`src/rtl/cpu_pkg.sv`:
```
`default_nettype none
// +----------------------------------------------------------------------+
// | cpu_pkg: shared constants and fetch FSM state encodings               |
// | Rev 1.0                                                               |
// +----------------------------------------------------------------------+
package cpu_pkg;
  localparam int c_pc_w    = 10;
  localparam int c_err_unf = 0;
  localparam int c_err_ovf = 1;

  typedef enum logic [1:0] {
    BOOT = 2'd0,
    RUN  = 2'd1,
    HALT = 2'd2
  } fetch_state_t;
endpackage
`default_nettype wire

```
`src/rtl/ret_stack.sv`:
```
`default_nettype none
// +----------------------------------------------------------------------+
// | ret_stack: LIFO of return addresses, push/pop never issued together  |
// | Rev 1.0                                                               |
// +----------------------------------------------------------------------+
module ret_stack #(
  parameter int AW     = 10,
  parameter int SDEPTH = 4
) (
  input  logic          clk,
  input  logic          reset_n,
  input  logic          push,
  input  logic          pop,
  input  logic [AW-1:0] din,
  output logic [AW-1:0] top,
  output logic          full,
  output logic          empty
);
  localparam int c_pw = $clog2(SDEPTH);

  logic [AW-1:0] r_mem [SDEPTH];
  logic [c_pw:0] r_sp;
  logic [c_pw-1:0] w_top_idx;

  assign w_top_idx = c_pw'(r_sp - (c_pw+1)'(1));
  assign top       = r_mem[w_top_idx];
  assign full      = (r_sp == (c_pw+1)'(SDEPTH));
  assign empty     = (r_sp == '0);

  always_ff @(posedge clk) begin
    if (!reset_n) begin
      r_sp <= '0;
    end else if (push) begin
      r_sp <= r_sp + (c_pw+1)'(1);
    end else if (pop) begin
      r_sp <= r_sp - (c_pw+1)'(1);
    end
  end

  // Storage is not reset; only the pointer defines what is valid.
  always_ff @(posedge clk) begin
    if (reset_n && push) begin
      r_mem[r_sp[c_pw-1:0]] <= din;
    end
  end
endmodule
`default_nettype wire

```
`src/rtl/fetch_ctrl.sv`:
```
`default_nettype none
// +----------------------------------------------------------------------+
// | fetch_ctrl: PC sequencer, instruction register and return stack      |
// | Optional interrupt entry enabled by FETCH_IRQ_EN.  Rev 1.0           |
// +----------------------------------------------------------------------+
module fetch_ctrl
  import cpu_pkg::*;
#(
  parameter int AW     = c_pc_w,
  parameter int DW     = 16,
  parameter int SDEPTH = 4
`ifdef FETCH_IRQ_EN
  ,
  parameter logic [AW-1:0] IRQ_VEC = 10'h3F0
`endif
) (
  input  logic          clk,
  input  logic          reset_n,
  output logic [AW-1:0] pm_addr,
  input  logic [DW-1:0] pm_rd,
  output logic [DW-1:0] instr,
  output logic          instr_valid,
  output logic [AW-1:0] pc_out,
  input  logic          stall,
  input  logic          jump,
  input  logic [AW-1:0] jump_addr,
  input  logic          branch,
  input  logic [7:0]    br_off,
  input  logic          call,
  input  logic          ret,
`ifdef FETCH_IRQ_EN
  input  logic          irq,
  output logic          irq_ack,
`endif
  output logic          halted,
  output logic [1:0]    err
);
  localparam logic [AW-1:0] c_one = AW'(1);

  fetch_state_t  r_state, w_state_nxt;
  logic [AW-1:0] r_pc, w_pc_nxt;
  logic [AW-1:0] r_pc_out;
  logic [DW-1:0] r_instr;
  logic          r_valid, w_valid_nxt;
  logic [1:0]    r_err, w_err_set;
  logic          w_load, w_push, w_pop;
  logic [AW-1:0] w_push_data, w_top, w_br_ext;
  logic          w_full, w_empty;
`ifdef FETCH_IRQ_EN
  logic          r_in_isr, w_in_isr_nxt;
  logic          r_irq_ack, w_irq_ack_nxt;
  assign irq_ack = r_irq_ack;
`endif

  assign w_br_ext    = {{(AW-8){br_off[7]}}, br_off};
  assign pm_addr     = r_pc;
  assign instr       = r_instr;
  assign instr_valid = r_valid;
  assign pc_out      = r_pc_out;
  assign halted      = (r_state == HALT);
  assign err         = r_err;

  ret_stack #(.AW(AW), .SDEPTH(SDEPTH)) u_ret_stack (
    .clk     (clk),
    .reset_n (reset_n),
    .push    (w_push),
    .pop     (w_pop),
    .din     (w_push_data),
    .top     (w_top),
    .full    (w_full),
    .empty   (w_empty)
  );

  always_comb begin
    w_state_nxt = r_state;
    w_pc_nxt    = r_pc;
    w_valid_nxt = r_valid;
    w_load      = 1'b0;
    w_push      = 1'b0;
    w_pop       = 1'b0;
    w_push_data = r_pc_out + c_one;
    w_err_set   = 2'b00;
`ifdef FETCH_IRQ_EN
    w_in_isr_nxt  = r_in_isr;
    w_irq_ack_nxt = 1'b0;
`endif
    case (r_state)
      HALT: w_valid_nxt = 1'b0;
      default: begin
        // BOOT is a plain fetch of address 0 with nothing valid to act on.
        if (!stall) begin
          w_state_nxt = RUN;
          w_load      = 1'b1;
          w_pc_nxt    = r_pc + c_one;
          w_valid_nxt = 1'b1;
          if (r_valid) begin
            if (ret) begin
              if (w_empty) begin
                w_err_set[c_err_unf] = 1'b1;
              end else begin
                w_pop       = 1'b1;
                w_pc_nxt    = w_top;
                w_valid_nxt = 1'b0;
`ifdef FETCH_IRQ_EN
                w_in_isr_nxt = 1'b0;
`endif
              end
            end else if (call) begin
              if (w_full) begin
                w_err_set[c_err_ovf] = 1'b1;
              end else begin
                w_push      = 1'b1;
                w_pc_nxt    = jump_addr;
                w_valid_nxt = 1'b0;
              end
            end else if (jump) begin
              w_pc_nxt    = jump_addr;
              w_valid_nxt = 1'b0;
            end else if (branch) begin
              w_pc_nxt    = r_pc_out + w_br_ext;
              w_valid_nxt = 1'b0;
            end
`ifdef FETCH_IRQ_EN
            else if (irq && !r_in_isr) begin
              if (w_full) begin
                w_err_set[c_err_ovf] = 1'b1;
              end else begin
                w_push        = 1'b1;
                w_push_data   = r_pc;
                w_pc_nxt      = IRQ_VEC;
                w_valid_nxt   = 1'b0;
                w_in_isr_nxt  = 1'b1;
                w_irq_ack_nxt = 1'b1;
              end
            end
`endif
          end
        end
      end
    endcase
    // A stack fault freezes the fetch path where it stands.
    if (w_err_set != 2'b00) begin
      w_state_nxt = HALT;
      w_pc_nxt    = r_pc;
      w_valid_nxt = 1'b0;
      w_load      = 1'b0;
    end
  end

  always_ff @(posedge clk) begin
    if (!reset_n) begin
      r_state  <= BOOT;
      r_pc     <= '0;
      r_pc_out <= '0;
      r_instr  <= '0;
      r_valid  <= 1'b0;
      r_err    <= 2'b00;
    end else begin
      r_state <= w_state_nxt;
      r_pc    <= w_pc_nxt;
      r_valid <= w_valid_nxt;
      r_err   <= r_err | w_err_set;
      if (w_load) begin
        r_instr  <= pm_rd;
        r_pc_out <= r_pc;
      end
    end
  end

`ifdef FETCH_IRQ_EN
  always_ff @(posedge clk) begin
    if (!reset_n) begin
      r_in_isr  <= 1'b0;
      r_irq_ack <= 1'b0;
    end else begin
      r_in_isr  <= w_in_isr_nxt;
      r_irq_ack <= w_irq_ack_nxt;
    end
  end
`endif
endmodule
`default_nettype wire
```
`config.mk`:
```
export PLATFORM = ihp-sg13g2
export DESIGN_NAME = fetch_ctrl
export DESIGN_NICKNAME = d
export VERILOG_FILES = /design/src/rtl/cpu_pkg.sv /design/src/rtl/ret_stack.sv /design/src/rtl/fetch_ctrl.sv
export SDC_FILE = /design/constraint.sdc
export NUM_CORES = 1
export LEC_CHECK = 0
export ABC_AREA = 0
export BUFFER_PORTS_ARGS = -buffer_cell sg13g2_buf_4
export CAP_MARGIN = 25
export CORE_UTILIZATION = 40
export DETAILED_ROUTE_END_ITERATION = 10
export PLACE_DENSITY = 0.67
export SYNTH_ARGS = -nofsm -noshare
export SYNTH_HDL_FRONTEND = slang
export SYNTH_SLANG_ARGS = --single-unit
```
`constraint.sdc`:
```
create_clock -name clk -period 4.4 [get_ports clk]
set_clock_uncertainty 0.05 [all_clocks]
set_input_delay 0.22 -clock clk [delete_from_list [all_inputs] [get_ports clk]]
set_output_delay 0.22 -clock clk [all_outputs]
set_load 0.02 [all_outputs]
```
`ihp-sg13g2_excerpts/config.mk`:
```
# From ihp-sg13g2/config.mk (excerpt)
# A value set with ?= is a default, which the design's own settings replace.
export DONT_USE_CELLS += \
sg13g2_lgcp_1 \
sg13g2_sighold \
sg13g2_slgcp_1 \
sg13g2_dfrbp_2
export CORE_MARGIN ?= 17.5
export PLACE_DENSITY ?= 0.65
export MIN_ROUTING_LAYER    ?= Metal2
export MAX_ROUTING_LAYER    ?= Metal5
```
`ihp-sg13g2_excerpts/tech.lef`:
```
# From ihp-sg13g2/lef/sg13g2_tech.lef (excerpt)
LAYER Metal1
  TYPE ROUTING ;
  DIRECTION HORIZONTAL ;
  PITCH 0.42 ;
  WIDTH 0.16 ;
END Metal1
LAYER Metal2
  TYPE ROUTING ;
  DIRECTION VERTICAL ;
  PITCH 0.48 ;
  WIDTH 0.20 ;
END Metal2
LAYER Metal3
  TYPE ROUTING ;
  DIRECTION HORIZONTAL ;
  PITCH 0.42 ;
  WIDTH 0.20 ;
END Metal3
LAYER Metal4
  TYPE ROUTING ;
  DIRECTION VERTICAL ;
  PITCH 0.48 ;
  WIDTH 0.20 ;
END Metal4
LAYER Metal5
  TYPE ROUTING ;
  DIRECTION HORIZONTAL ;
  PITCH 0.42 ;
  WIDTH 0.20 ;
END Metal5
# From ihp-sg13g2/lef/sg13g2_stdcell.lef (excerpt)
SITE CoreSite
  CLASS CORE ;
  SIZE 0.48 BY 3.78 ;
END CoreSite
```
`ihp-sg13g2_excerpts/setRC.tcl`:
```
# From ihp-sg13g2/setRC.tcl (excerpt)
# kohm/um and pF/um, for estimates until the routed wires are extracted.
set_layer_rc -layer Metal2 -resistance 2.53519E-03 -capacitance 1.69121E-04
set_layer_rc -layer Metal3 -resistance 1.54329E-03 -capacitance 1.82832E-04
set_layer_rc -layer Metal4 -resistance 6.31424E-04 -capacitance 1.66454E-04
set_layer_rc -layer Metal5 -resistance 6.84051E-04 -capacitance 8.57431E-05
set_wire_rc -signal -resistance 2.07259E-03 -capacitance 1.73072E-04
set_wire_rc -clock -resistance 2.48603E-03 -capacitance 1.44812E-04
```
`ihp-sg13g2_excerpts/cells.lib`:
```
/* An excerpt, not the whole library; the values are those that the flow read. It holds, for a
   selection of cell families, the type with the most instances after synthesis (run 1). It also
   covers part of the worst setup path after layout (run 1). Delay tables are given for some arcs of
   that path. Of an arc's conditions, only those that set its delay on the path are kept. Other
   cells, attributes and tables are omitted. */
/* ihp-sg13g2/lib/sg13g2_stdcell_typ_1p20V_25C.lib */
library (sg13g2_stdcell_typ_1p20V_25C) {
  delay_model : table_lookup;
  capacitive_load_unit (1,pf);
  leakage_power_unit : "1pW";
  time_unit : "1ns";
  voltage_unit : "1V";
  nom_temperature : 25;
  nom_voltage : 1.2;
  operating_conditions (sg13g2_stdcell_typ_1p20V_25C) {
    process : 1;
    temperature : 25;
    voltage : 1.2;
  }
  lu_table_template (TIMING_DELAY_7x7ds1) {
    variable_1 : input_net_transition;
    variable_2 : total_output_net_capacitance;
  }
  cell (sg13g2_a21oi_1) {
    area : 9.072;
    cell_leakage_power : 114.477;
    pin (Y) {
      direction : "output";
      function : "!((A1*A2)+B1)";
      max_capacitance : 0.3;
      timing () {
        related_pin : "A1";
        timing_sense : negative_unate;
        timing_type : combinational;
        cell_fall (TIMING_DELAY_7x7ds1) {
          index_1 ("0.0186, 0.0966, 0.174, 0.3294, 0.6408, 1.263, 2.5074");
          index_2 ("0.001, 0.0234, 0.039, 0.0648, 0.108, 0.18, 0.3");
          values ( \
            "0.0394872, 0.134277, 0.198303, 0.303911, 0.480465, 0.77393, 1.26324", \
            "0.0686326, 0.176287, 0.240891, 0.346468, 0.522885, 0.816986, 1.30587", \
            "0.0868663, 0.213236, 0.281434, 0.38842, 0.564757, 0.85844, 1.34795", \
            "0.112125, 0.271752, 0.351187, 0.467424, 0.647851, 0.941855, 1.43065", \
            "0.147382, 0.359059, 0.459309, 0.598676, 0.801644, 1.10879, 1.59943", \
            "0.194549, 0.483526, 0.615471, 0.796653, 1.04631, 1.40214, 1.92879", \
            "0.256659, 0.649864, 0.832757, 1.07519, 1.40579, 1.85542, 2.48437" \
          );
        }
      }
    }
    pin (A1) {
      direction : "input";
      capacitance : 0.00301392;
    }
    pin (A2) {
      direction : "input";
      capacitance : 0.00304949;
    }
    pin (B1) {
      direction : "input";
      capacitance : 0.00287829;
    }
  }
  cell (sg13g2_dfrbpq_1) {
    area : 48.9888;
    cell_leakage_power : 510.516;
    pin (Q) {
      direction : "output";
      function : "IQ";
      max_capacitance : 0.3;
    }
    pin (CLK) {
      direction : "input";
      capacitance : 0.00276968;
    }
    pin (D) {
      direction : "input";
      capacitance : 0.00141962;
    }
    pin (RESET_B) {
      direction : "input";
      capacitance : 0.00508666;
    }
    ff (IQ,IQN) {
      clear : "RESET_B'";
      clocked_on : "CLK";
      next_state : "D";
    }
  }
  cell (sg13g2_mux2_1) {
    area : 18.144;
    cell_leakage_power : 246.339;
    pin (X) {
      direction : "output";
      function : "(!S*A0)+(S*A1)";
      max_capacitance : 0.3;
    }
    pin (A0) {
      direction : "input";
      capacitance : 0.00278055;
    }
    pin (A1) {
      direction : "input";
      capacitance : 0.00288461;
    }
    pin (S) {
      direction : "input";
      capacitance : 0.00505031;
    }
  }
  cell (sg13g2_mux2_2) {
    area : 19.9584;
    pin (X) {
      direction : "output";
      function : "(!S*A0)+(S*A1)";
      max_capacitance : 0.6;
      timing () {
        related_pin : "S";
        timing_sense : negative_unate;
        timing_type : combinational;
        when : "(A0 * !A1)";
        cell_fall (TIMING_DELAY_7x7ds1) {
          index_1 ("0.0186, 0.0966, 0.174, 0.3294, 0.6408, 1.263, 2.5074");
          index_2 ("0.001, 0.0468, 0.078, 0.1296, 0.216, 0.36, 0.6");
          values ( \
            "0.15996, 0.238554, 0.27659, 0.335951, 0.43254, 0.592519, 0.858846", \
            "0.193317, 0.272163, 0.310003, 0.369416, 0.466192, 0.626262, 0.892759", \
            "0.214624, 0.293276, 0.331283, 0.390525, 0.48729, 0.647503, 0.913652", \
            "0.245266, 0.323874, 0.36169, 0.42102, 0.517797, 0.677954, 0.944068", \
            "0.28999, 0.36845, 0.406695, 0.465923, 0.56268, 0.722743, 0.98889", \
            "0.352524, 0.431608, 0.469421, 0.528779, 0.62552, 0.785975, 1.05203", \
            "0.437078, 0.517357, 0.555379, 0.61486, 0.71183, 0.872073, 1.13843" \
          );
        }
      }
    }
    pin (A0) {
      direction : "input";
      capacitance : 0.00277208;
    }
    pin (A1) {
      direction : "input";
      capacitance : 0.00287527;
    }
    pin (S) {
      direction : "input";
      capacitance : 0.00504218;
    }
  }
  cell (sg13g2_nand2_1) {
    area : 7.2576;
    cell_leakage_power : 81.2456;
    pin (Y) {
      direction : "output";
      function : "!(A*B)";
      max_capacitance : 0.3;
    }
    pin (A) {
      direction : "input";
      capacitance : 0.00288593;
    }
    pin (B) {
      direction : "input";
      capacitance : 0.00297812;
    }
  }
  cell (sg13g2_o21ai_1) {
    area : 9.072;
    pin (Y) {
      direction : "output";
      function : "!((A1+A2)*B1)";
      max_capacitance : 0.3;
      timing () {
        related_pin : "A2";
        timing_sense : negative_unate;
        timing_type : combinational;
        cell_rise (TIMING_DELAY_7x7ds1) {
          index_1 ("0.0186, 0.0966, 0.174, 0.3294, 0.6408, 1.263, 2.5074");
          index_2 ("0.001, 0.0234, 0.039, 0.0648, 0.108, 0.18, 0.3");
          values ( \
            "0.0584838, 0.216364, 0.323736, 0.501108, 0.797254, 1.29094, 2.11355", \
            "0.0878974, 0.251992, 0.359716, 0.537206, 0.834034, 1.32767, 2.1505", \
            "0.108542, 0.286795, 0.394957, 0.572486, 0.869307, 1.3633, 2.186", \
            "0.138326, 0.351492, 0.466028, 0.646014, 0.942668, 1.43697, 2.25916", \
            "0.182284, 0.454787, 0.590403, 0.787454, 1.09313, 1.58775, 2.4096", \
            "0.246029, 0.602823, 0.773941, 1.01491, 1.36082, 1.8818, 2.7062", \
            "0.341258, 0.812032, 1.03885, 1.34698, 1.78162, 2.39048, 3.28783" \
          );
        }
      }
    }
    pin (A1) {
      direction : "input";
      capacitance : 0.00337155;
    }
    pin (A2) {
      direction : "input";
      capacitance : 0.0033406;
    }
    pin (B1) {
      direction : "input";
      capacitance : 0.00320963;
    }
  }
}
```
### Use of the excerpt's cells after synthesis (run 1)

Instances and area:

| cell type | count | area of all instances (um^2) |
|---|---|---|
| dfrbpq_1 | 84 | 4,115.1 |
| nand2_1 | 83 | 602.4 |
| a21oi_1 | 54 | 489.9 |
| mux2_1 | 41 | 743.9 |
| o21ai_1 | 26 | 235.9 |
| mux2_2 | 2 | 39.9 |
| types not in the excerpt (34) | 263 | 3,020.6 |
| total | 553 | 9,247.6 |

### Cell delays on the worst setup path of the routed design (run 1)

Loads are pin plus wire capacitance. Wire resistance can move a delay away from a plain table lookup.

| start of the path | value |
|---|---|
| path kind | reg-to-reg |
| launch clock arrival | 0.2962 ns |

Arcs:

| cell type | pins | edge in and out | input wire delay (ns) | input transition (ns) | fanout | output load (pF) | arc delay (ns) | output arrival (ns) |
|---|---|---|---|---|---|---|---|---|
| dfrbpq_1 | CLK->Q | rise->rise | 0.0000 | 0.0311 | 8 | 0.0442 | 0.2851 | 0.5813 |
| a22oi_1 | A1->Y | rise->fall | 0.0008 | 0.1841 | 2 | 0.0094 | 0.1450 | 0.7271 |
| o21ai_1 | A2->Y | fall->rise | 0.0001 | 0.1023 | 5 | 0.0196 | 0.2262 | 0.9534 |
| a21oi_1 | A1->Y | rise->fall | 0.0002 | 0.2236 | 1 | 0.0033 | 0.1088 | 1.0623 |
| a221oi_1 | A2->Y | fall->rise | 0.0000 | 0.0734 | 5 | 0.0338 | 0.4313 | 1.4936 |
| mux2_2 | S->X | rise->fall | 0.0010 | 0.4704 | 2 | 0.0067 | 0.2752 | 1.7698 |
| or3_1 | C->X | fall->fall | 0.0001 | 0.0461 | 1 | 0.0038 | 0.1320 | 1.9019 |
| a221oi_1 | B1->Y | fall->rise | 0.0000 | 0.0369 | 1 | 0.0019 | 0.1095 | 2.0115 |

| end of the path | value |
|---|---|
| arrival | 2.0115 ns |
| data required time | 4.5125 ns |
| setup slack | 2.5010 ns |

==> impl_metrics.csv, run 1 <==
group,metric,value,unit
die,ios,81,
drt,antenna_left,0,
die,rows,39,
sta,slew_violations,0,
die,core_area,0.0224,mm²
global_route,grt_first_pass_wirelength,31000,µm
place,dpl-instance-area,0.0107,mm²
synthesis,synth_area,0.00925,mm²
die,start_util,41.4,%
synthesis,netlist_instances,553,
power_and_ir_drop,peakVddDrop,5.40,mV
flow_run,drv_cap,0,
layout,final_cell_area,0.0116,mm²
setup_path,ff2ff_setup_slack,2.50,ns
die,die_w,187,µm
cts,cts_made_buffers,17,
cts,clk_pin_slew_worst_paths,0.03,ns
synthesis,ys_seq_area_share,44.5,%
global_route,grtUsageTotal,7.88,%
power_and_ir_drop,power.total,2.05,mW
sta,fin_ws,2.50,ns
die,die_area,0.0350,mm²
place,dp_slack,2.54,ns
setup_path,cp.required,4.51,ns
setup_path,arrival,2.01,ns
min_path,hold_path.class,"primary input to flop",
cts,cts-root-buf,"buf_8",
synthesis,ys.flop_type,"dfrbpq_1",
sta,timing.hold.ws,0.0424,ns
drt,vias,4434,
sta,slew_headroom,81.2,%
synthesis,syn_avg_cell_area,16.7,µm²
synthesis,synth_common_cells,"dfrbpq_1 (84), nand2_1 (83), a21oi_1 (54), mux2_1 (41)",
global_route,antenna_found_initial,0,
setup_path,cp-start-kind,"flop",
synthesis,ys_ff_latch,84,
layout,fill_cells,1232,
setup_path,crit_path_end_kind,"flop",
sta,finalHoldViolations,0,
synthesis,yosys.area.top_type,"dfrbpq_1",
layout,antenna_cells,0,
place,place_congestion,0.465,
power_and_ir_drop,p_leak,749,nW
synthesis,yosys.area.top_type_share,44.5,%
die,tapCellCount,0,
sta,worst_slew_pin_slew,0.470,ns
drt,route.detailed.drc,0,
cts,clock_path_buffers,2,
cts,clock_latency,0.30,ns
global_route,grt_max_degree,17,
cts,cts_tree,"built",
layout,area_growth,25.8,%
drt,wl,20000,µm
global_route,grt.overflow.total,0,
drt,wl_per_cell,27.0,µm
sta,fin_crit_sh,43.2,%
drt,viasPerCell,6.00,
sta,rsz0062_at_grt,"no",
cts,postCtsSetupBuffers,0,
global_route,grt_pass1_vias,4466,
synthesis,synth.most_common_cell,"dfrbpq_1",
power_and_ir_drop,p_per_area,176,mW/mm²
place,dp_hpwl,15800,µm
cts,cts.sink_count,84,
drt,drt_first_pass_iters,5,
drt,first_iter_violations,313,
sta,setup_tns,0,ns
synthesis,ys_warn_count,1,
status,status,"complete, but fails checks",
sta,timing.fmax,0.527,GHz
sta,setup_viol,0,
sta,drv_fanout,1,
place,io_buffers,80,
status,violations,"fanout limit",
die,die_h,187,µm
layout,drive_gt1_share,14.6,%
setup_path,path_max_fanout,8,
sta,finalCriticalPeriod,1.90,ns
synthesis,synth_cell_type_count,40,
setup_path,path_class,"flop to flop",
cts,htreeDepth,4,
synthesis,synthTopCellsByArea,"dfrbpq_1 (44%), mux2_1 (8.0%), nand2_1 (6.5%), a21oi_1 (5.3%), mux4_1 (4.1%)",
layout,layout.nets,770,
-- power breakdown --
group	switching [mW]	total, mW	internal, mW
registers	0.0123	1.08	1.06
clock network	0.258	0.811	0.552
logic	0.0934	0.166	0.0729
total	0.364	2.05	1.69
-- per-stage QoR --
stage          util [%]  cells
2_1_floorplan         -    636
3_3_place_gp       48.0    704
3_5_place_dp       48.0    704
4_1_cts            51.6    733
5_1_grt            52.0    739
6_report           52.0    739
-- logic make-up after synthesis --
logic type	after synthesis	share of synthesized area [%]
and+or+nand+nor	216	20.3
xor gates and xnor gates	25	3.92
muxes	53	12.6
AOI/OAI and AO/OA	106	11.4
buffers and inverters	68	7.16
DFF	84	44.5
other	1	0.0785
-- layout make-up --
class | count | area [µm²] | share of cell area, %
tie | 84 | 610 | 5.24
clock inverter | 12 | 65.3 | 0.561
timing repair buffer | 121 | 1510 | 13.0
multi-input combinational | 400 | 4460 | 38.4
sequential | 84 | 4120 | 35.4
inverter | 21 | 122 | 1.04
clock buffer | 17 | 749 | 6.44
-- path summary, 6_finish.rpt --
check | startpoint | end | cells after the start
hold reg to reg | instr[2] | instr[2] | 2
hold / removal | pm_rd[2] | instr[2] | 3
setup / recovery | pc_out[1] | pm_addr[8] | 7
setup reg to reg | pc_out[1] | pm_addr[8] | 7
-- layer usage --
layer,global-route usage (%),up-vias,wire length [µm]
Metal5,0,-,0
Metal4,0.193,0,763
Metal3,12.4,124,8920
Metal2,19.7,2032,10300
Metal1,-,2278,-
-- repair_timing --
item | CTS | global route
resized for setup | 0 | 0
hold buffers | 0 | 6
hold endpoints to repair | 0 | 6
-- worst max-delay path, cell delays in order, from the launching register on --
cell and delay (ns):
dfrbpq_1 0.29, a22oi_1 0.14, o21ai_1 0.23, a21oi_1 0.11, a221oi_1 0.43, mux2_2 0.28
or3_1 0.13, a221oi_1 0.11
-- sequential cells by signal (all words and copies together) (netlist names) --
signal             flops
u_ret_stack.r_mem     40
instr_valid            1
u_ret_stack.r_sp       3
instr                 16
pc_out                10
err                    2
r_state                2
pm_addr               10
-- cell usage in the layout, fill, tap and decap left out, drive strengths merged --
cell type,Yosys,routed
o21ai,26,26
and2,16,16
xnor2,17,17
nand2,84,84
buf,47,132
dfrbpq,84,84
a22oi,10,10
mux2,43,43
a21o,6,6
nand3,17,17
nand2b,5,5
nor2b,14,14
nand3b,1,1
a21oi,54,54
nor3,17,17
or3,2,2
and4,6,6
or4,2,2
or2,7,7
a221oi,10,10
nor4,3,3
mux4,10,10
and3,5,5
nor2,27,27
xor2,8,8
tiehi,1,84
dlygate4sd3,0,6
inv,21,33
nand4,10,10
Power figures use the tool's default switching activity.
==> inputs of run 2 (changes only) <==
- clock period: 4.4 -> 2 ns (I/O delays scaled with it)
==> impl_metrics.csv, run 2 (synthesis results as in run 1) <==
group,metric,value,unit
sta,setup_tns,0,ns
cts,cts-root-buf,"buf_8",
sta,rsz0062_at_grt,"no",
status,status,"complete, but fails checks",
drt,wl_per_cell,26.7,µm
power_and_ir_drop,p_per_area,380,mW/mm²
global_route,grt.overflow.total,0,
cts,clk_pin_slew_worst_paths,0.03,ns
setup_path,path_class,"flop to flop",
sta,fin_crit_sh,90.3,%
layout,drive_gt1_share,14.5,%
setup_path,ff2ff_setup_slack,0.19,ns
drt,route.detailed.drc,0,
layout,post-route-util,53.2,%
die,ios,81,
sta,finalHoldViolations,0,
setup_path,path_max_fanout,8,
place,io_buffers,80,
die,die_area,0.0350,mm²
setup_path,arrival,1.93,ns
cts,cts_made_buffers,17,
sta,setup_viol,0,
global_route,antenna_found_initial,0,
cts,clock_path_buffers,2,
drt,first_iter_violations,315,
cts,htreeDepth,4,
sta,fin_ws,0.195,ns
die,die_w,187,µm
cts,cts.sink_count,84,
sta,slew_headroom,85.0,%
die,tapCellCount,0,
global_route,grt_pass1_vias,4510,
cts,postCtsSetupBuffers,0,
global_route,grt_max_degree,17,
die,die_h,187,µm
place,dp_slack,0.232,ns
layout,antenna_cells,0,
die,start_util,41.4,%
drt,wl,20300,µm
power_and_ir_drop,peakVddDrop,9.73,mV
cts,clock_latency,0.30,ns
setup_path,crit_path_end_kind,"flop",
drt,drt_first_pass_iters,4,
sta,slew_violations,0,
setup_path,critPathMaxStageDelay,0.31,ns
global_route,grt_first_pass_wirelength,31000,µm
drt,antenna_left,0,
sta,finalCriticalPeriod,1.81,ns
min_path,hold_path.class,"primary input to flop",
place,place_congestion,0.461,
layout,area_growth,28.7,%
drt,vias,4498,
die,core_area,0.0224,mm²
sta,timing.fmax,0.554,GHz
setup_path,slowest_stage,"nand4_1",
global_route,grtUsageTotal,7.87,%
setup_path,cp-start-kind,"flop",
sta,worst_slew_pin_slew,0.376,ns
place,dp_hpwl,16100,µm
status,violations,"fanout limit",
sta,drv_fanout,1,
setup_path,cp.required,2.13,ns
layout,layout.nets,791,
cts,cts_tree,"built",
cts,cts_resized,0,
die,rows,39,
flow_run,drv_cap,0,
layout,largest_register_ff_count,40,
layout,final_cell_mix,"dfrbpq_1 (84), tiehi (84), nand2_1 (83)",
setup_path,cp_cell_sequence,"buf_1, nand3_1, nor2_2, nand4_1, nor3_1, xor2_1, mux2_1",
drt,viasPerCell,5.92,
power_and_ir_drop,p_leak,734,nW
==> run 2: layout make-up <==
| cell class | instances | area (µm²) |
|---|---|---|
| clock buffer | 17 | 749 |
| clock inverter | 12 | 65.3 |
| fill | 1234 | 10500 |
| inverter | 21 | 122 |
| multi-input combinational | 400 | 4460 |
| sequential | 84 | 4120 |
| tie | 84 | 610 |
| timing repair buffer | 142 | 1780 |
==> run 2: metrics by stage <==
| step | instance area [µm²] | power (mW) | hold slack, ns | instances |
|---|---|---|---|---|
| floorplan | 9850 | 2.60 | 0.151 | 636 |
| global placement | 10800 | 2.74 | 0.222 | 713 |
| detailed placement | 10800 | 2.75 | 0.231 | 713 |
| CTS | 11900 | 4.55 | 0.0157 | 760 |
| global route | 11900 | 4.67 | 0.0125 | 760 |
| finish | 11900 | 4.52 | 0.0239 | 760 |
==> run 2: final timing paths <==
check	from	to	cells past startpoint
min	jump_addr[7]	pm_addr[7]	3
max	pc_out[0]	u_ret_stack.r_mem[1][9]	7
min reg2reg	instr[8]	instr[8]	2
max reg2reg	pc_out[0]	u_ret_stack.r_mem[1][9]	7
==> run 2: power by group <==
group	internal, mW	switching [mW]	total [mW]
Sequential	2.34	0.0275	2.37
Combinational	0.175	0.211	0.386
Clock	1.21	0.556	1.77
==> run 2: worst max-delay path: cells and delay by family (launching register included) <==
family	cells	cell delay, ns
and+or+nand+nor	4	0.86
muxes	1	0.15
DFF	1	0.19
buffers and inverters	1	0.20
xor gates and xnor gates	1	0.23
==> run 2: timing repair <==
item                       in CTS  in global routing
hold buffers                   18                  0
setup endpoints to repair       0                  0
hold endpoints to repair       19                  0
==> run 2: metal layers <==
metal | global-route usage, % | wire, µm
Metal5 | 0 | 6
Metal4 | 0.205 | 834
Metal2 | 20.3 | 10600
Metal3 | 11.8 | 8850
==> inputs of run 3 (changes only) <==
==> constraint.sdc (replaced) <==
create_clock -name clk -period 2 [get_ports clk]
set_clock_uncertainty 0.05 [all_clocks]
set_input_delay 0.6 -clock clk [delete_from_list [all_inputs] [get_ports clk]]
set_output_delay 0.6 -clock clk [all_outputs]
set_load 0.02 [all_outputs]
==> impl_metrics.csv, run 3 (synthesis results as in run 1) <==
group,metric,value,unit
power_and_ir_drop,p_leak,728,nW
layout,largest_register_ff_count,40,
drt,wl,19700,µm
drt,antenna_left,0,
layout,antenna_cells,0,
sta,fin_crit_sh,87.3,%
global_route,grt_pass1_vias,4432,
layout,final_cell_mix,"dfrbpq_1 (84), tiehi (84), nand2_1 (83)",
layout,fill_cells,1294,
power_and_ir_drop,peakVddDrop,7.31,mV
drt,vias,4385,
power_and_ir_drop,internal_power,3.72,mW
drt,route.detailed.drc,0,
sta,timing.hold.ws,0.238,ns
place,place_congestion,0.469,
setup_path,critPathMaxStageDelay,0.19,ns
setup_path,path_max_fanout,5,
die,core_area,0.0224,mm²
sta,slew_headroom,83.2,%
cts,postCtsSetupBuffers,0,
die,ios,81,
layout,multi_input_area,0.00446,mm²
power_and_ir_drop,power_switching_share,17.3,%
setup_path,cp_cell_sequence,"buf_4, a22oi_1, o21ai_1, a21oi_1, a221oi_1, buf_4, mux2_2, or3_1, a221oi_1",
cts,clock_latency,0.29,ns
drt,viasPerCell,5.84,
power_and_ir_drop,power_frac_clock,39.2,%
layout,drive_gt1_share,15.7,%
global_route,grtUsageTotal,7.63,%
min_path,hold_path.class,"flop to flop",
setup_path,crit_path_end_kind,"flop",
drt,first_iter_violations,343,
setup_path,slowest_stage,"o21ai_1",
die,tapCellCount,0,
layout,seq_area,0.00412,mm²
setup_path,arrival,1.84,ns
die,die_w,187,µm
sta,rsz0062_at_grt,"no",
power_and_ir_drop,p_comb_share,8.2,%
die,start_util,41.4,%
global_route,antenna_found_initial,0,
global_route,grt_first_pass_wirelength,30200,µm
cts,clock_path_buffers,2,
global_route,grt.overflow.total,0,
drt,wl_per_cell,26.2,µm
setup_path,cp.required,2.10,ns
sta,timing.fmax,0.573,GHz
sta,worst_slew_pin_slew,0.421,ns
power_and_ir_drop,p_per_area,383,mW/mm²
die,rows,39,
die,die_h,187,µm
place,dp_hpwl,15900,µm
layout,area_growth,26.9,%
cts,cts-root-buf,"buf_8",
die,die_area,0.0350,mm²
layout,final_cell_area,0.0117,mm²
sta,setup_viol,0,
sta,drv_fanout,1,
setup_path,worst-path-buf-inv,2,
cts,cts_made_buffers,17,
cts,cts_tree,"built",
power_and_ir_drop,seqPwrFrac,52.6,%
status,status,"complete, but fails checks",
cts,cts_resized,0,
status,violations,"fanout limit",
cts,hold_buffers,0,
cts,htreeDepth,4,
place,io_buffers,80,
cts,clk_pin_slew_worst_paths,0.03,ns
sta,slew_violations,0,
setup_path,critical_path.top_delay_family,"compound AO/OA/AOI/OAI gates",
drt,drt_first_pass_iters,5,
layout,layout.nets,782,
global_route,grt_max_degree,17,
setup_path,path_class,"primary input to flop",
flow_run,drv_cap,0,
power_and_ir_drop,power_switching,0.780,mW
setup_path,cp-start-kind,"primary input",
cts,cts.sink_count,84,
sta,finalCriticalPeriod,1.75,ns
sta,finalHoldViolations,0,
place,dpl-instance-area,0.0109,mm²
run 3: cell types whose count changed in the layout (fill, tap and decap cells not counted):
cell           previous run  this run
buf_1                    42        43
buf_4                    80        81
buf_8                     1         4
dlygate4sd3_1            18         0
buf_2                     2         6
run 3: worst register-to-register path: cells and delay by family, from the launching register on:
family	cells	stage delay, ns
multiplexers	1	0.19
buffers and inverters	1	0.16
AND/OR/NAND/NOR	1	0.13
flip-flops	1	0.27
AO/OA/AOI/OAI	5	0.72
run 3: cell type report:
class / instances / share of cell area (%)
clock buffer: 17 / 6.38
clock inverter: 12 / 0.556
inverter: 21 / 1.04
multi-input combinational: 400 / 38.0
sequential: 84 / 35.1
tie: 84 / 5.19
timing repair buffer: 133 / 13.7
run 3: path summary, 6_finish.rpt:
kind | endpoint | slack, ns | start | cells after the start
worst max-delay path | pm_addr[8] | 0.25 | br_off[1] | 9
worst min-delay path | err[0] | 0.24 | err[0] | 2
worst max register to register | pm_addr[8] | 0.34 | pc_out[0] | 8
worst min register to register | err[0] | 0.24 | err[0] | 2
run 3: metal layers:
metal | global-route usage (%) | vias up | wire, µm
Metal4 | 0.0770 | 0 | 762
Metal1 | - | 2295 | -
Metal2 | 19.1 | 1967 | 10200
Metal5 | 0 | - | 0
Metal3 | 12.0 | 123 | 8730
run 3: power groups by stage:
stage | sequential (mW) | combinational [mW] | clock (mW)
4_1_cts | 2.37 | 0.368 | 1.80
6_report | 2.37 | 0.370 | 1.76
3_3_place_gp | 2.39 | 0.362 | 0
5_1_grt | 2.37 | 0.407 | 1.87
3_5_place_dp | 2.39 | 0.366 | 0
2_1_floorplan | 2.40 | 0.208 | 0
run 3: through the flow:
| step | setup slack, ns | cells | util, % | setup TNS [ns] | power (mW) |
|---|---|---|---|---|---|
| after floorplan | 0.197 | 636 | - | 0 | 2.60 |
| after global placement | 0.00533 | 722 | 48.8 | 0 | 2.75 |
| after detailed placement | -0.0342 | 722 | 48.8 | -0.0342 | 2.75 |
| after CTS | 0.293 | 751 | 52.5 | 0 | 4.54 |
| after global routing | 0.183 | 751 | 52.5 | 0 | 4.64 |
| final | 0.254 | 751 | 52.5 | 0 | 4.50 |
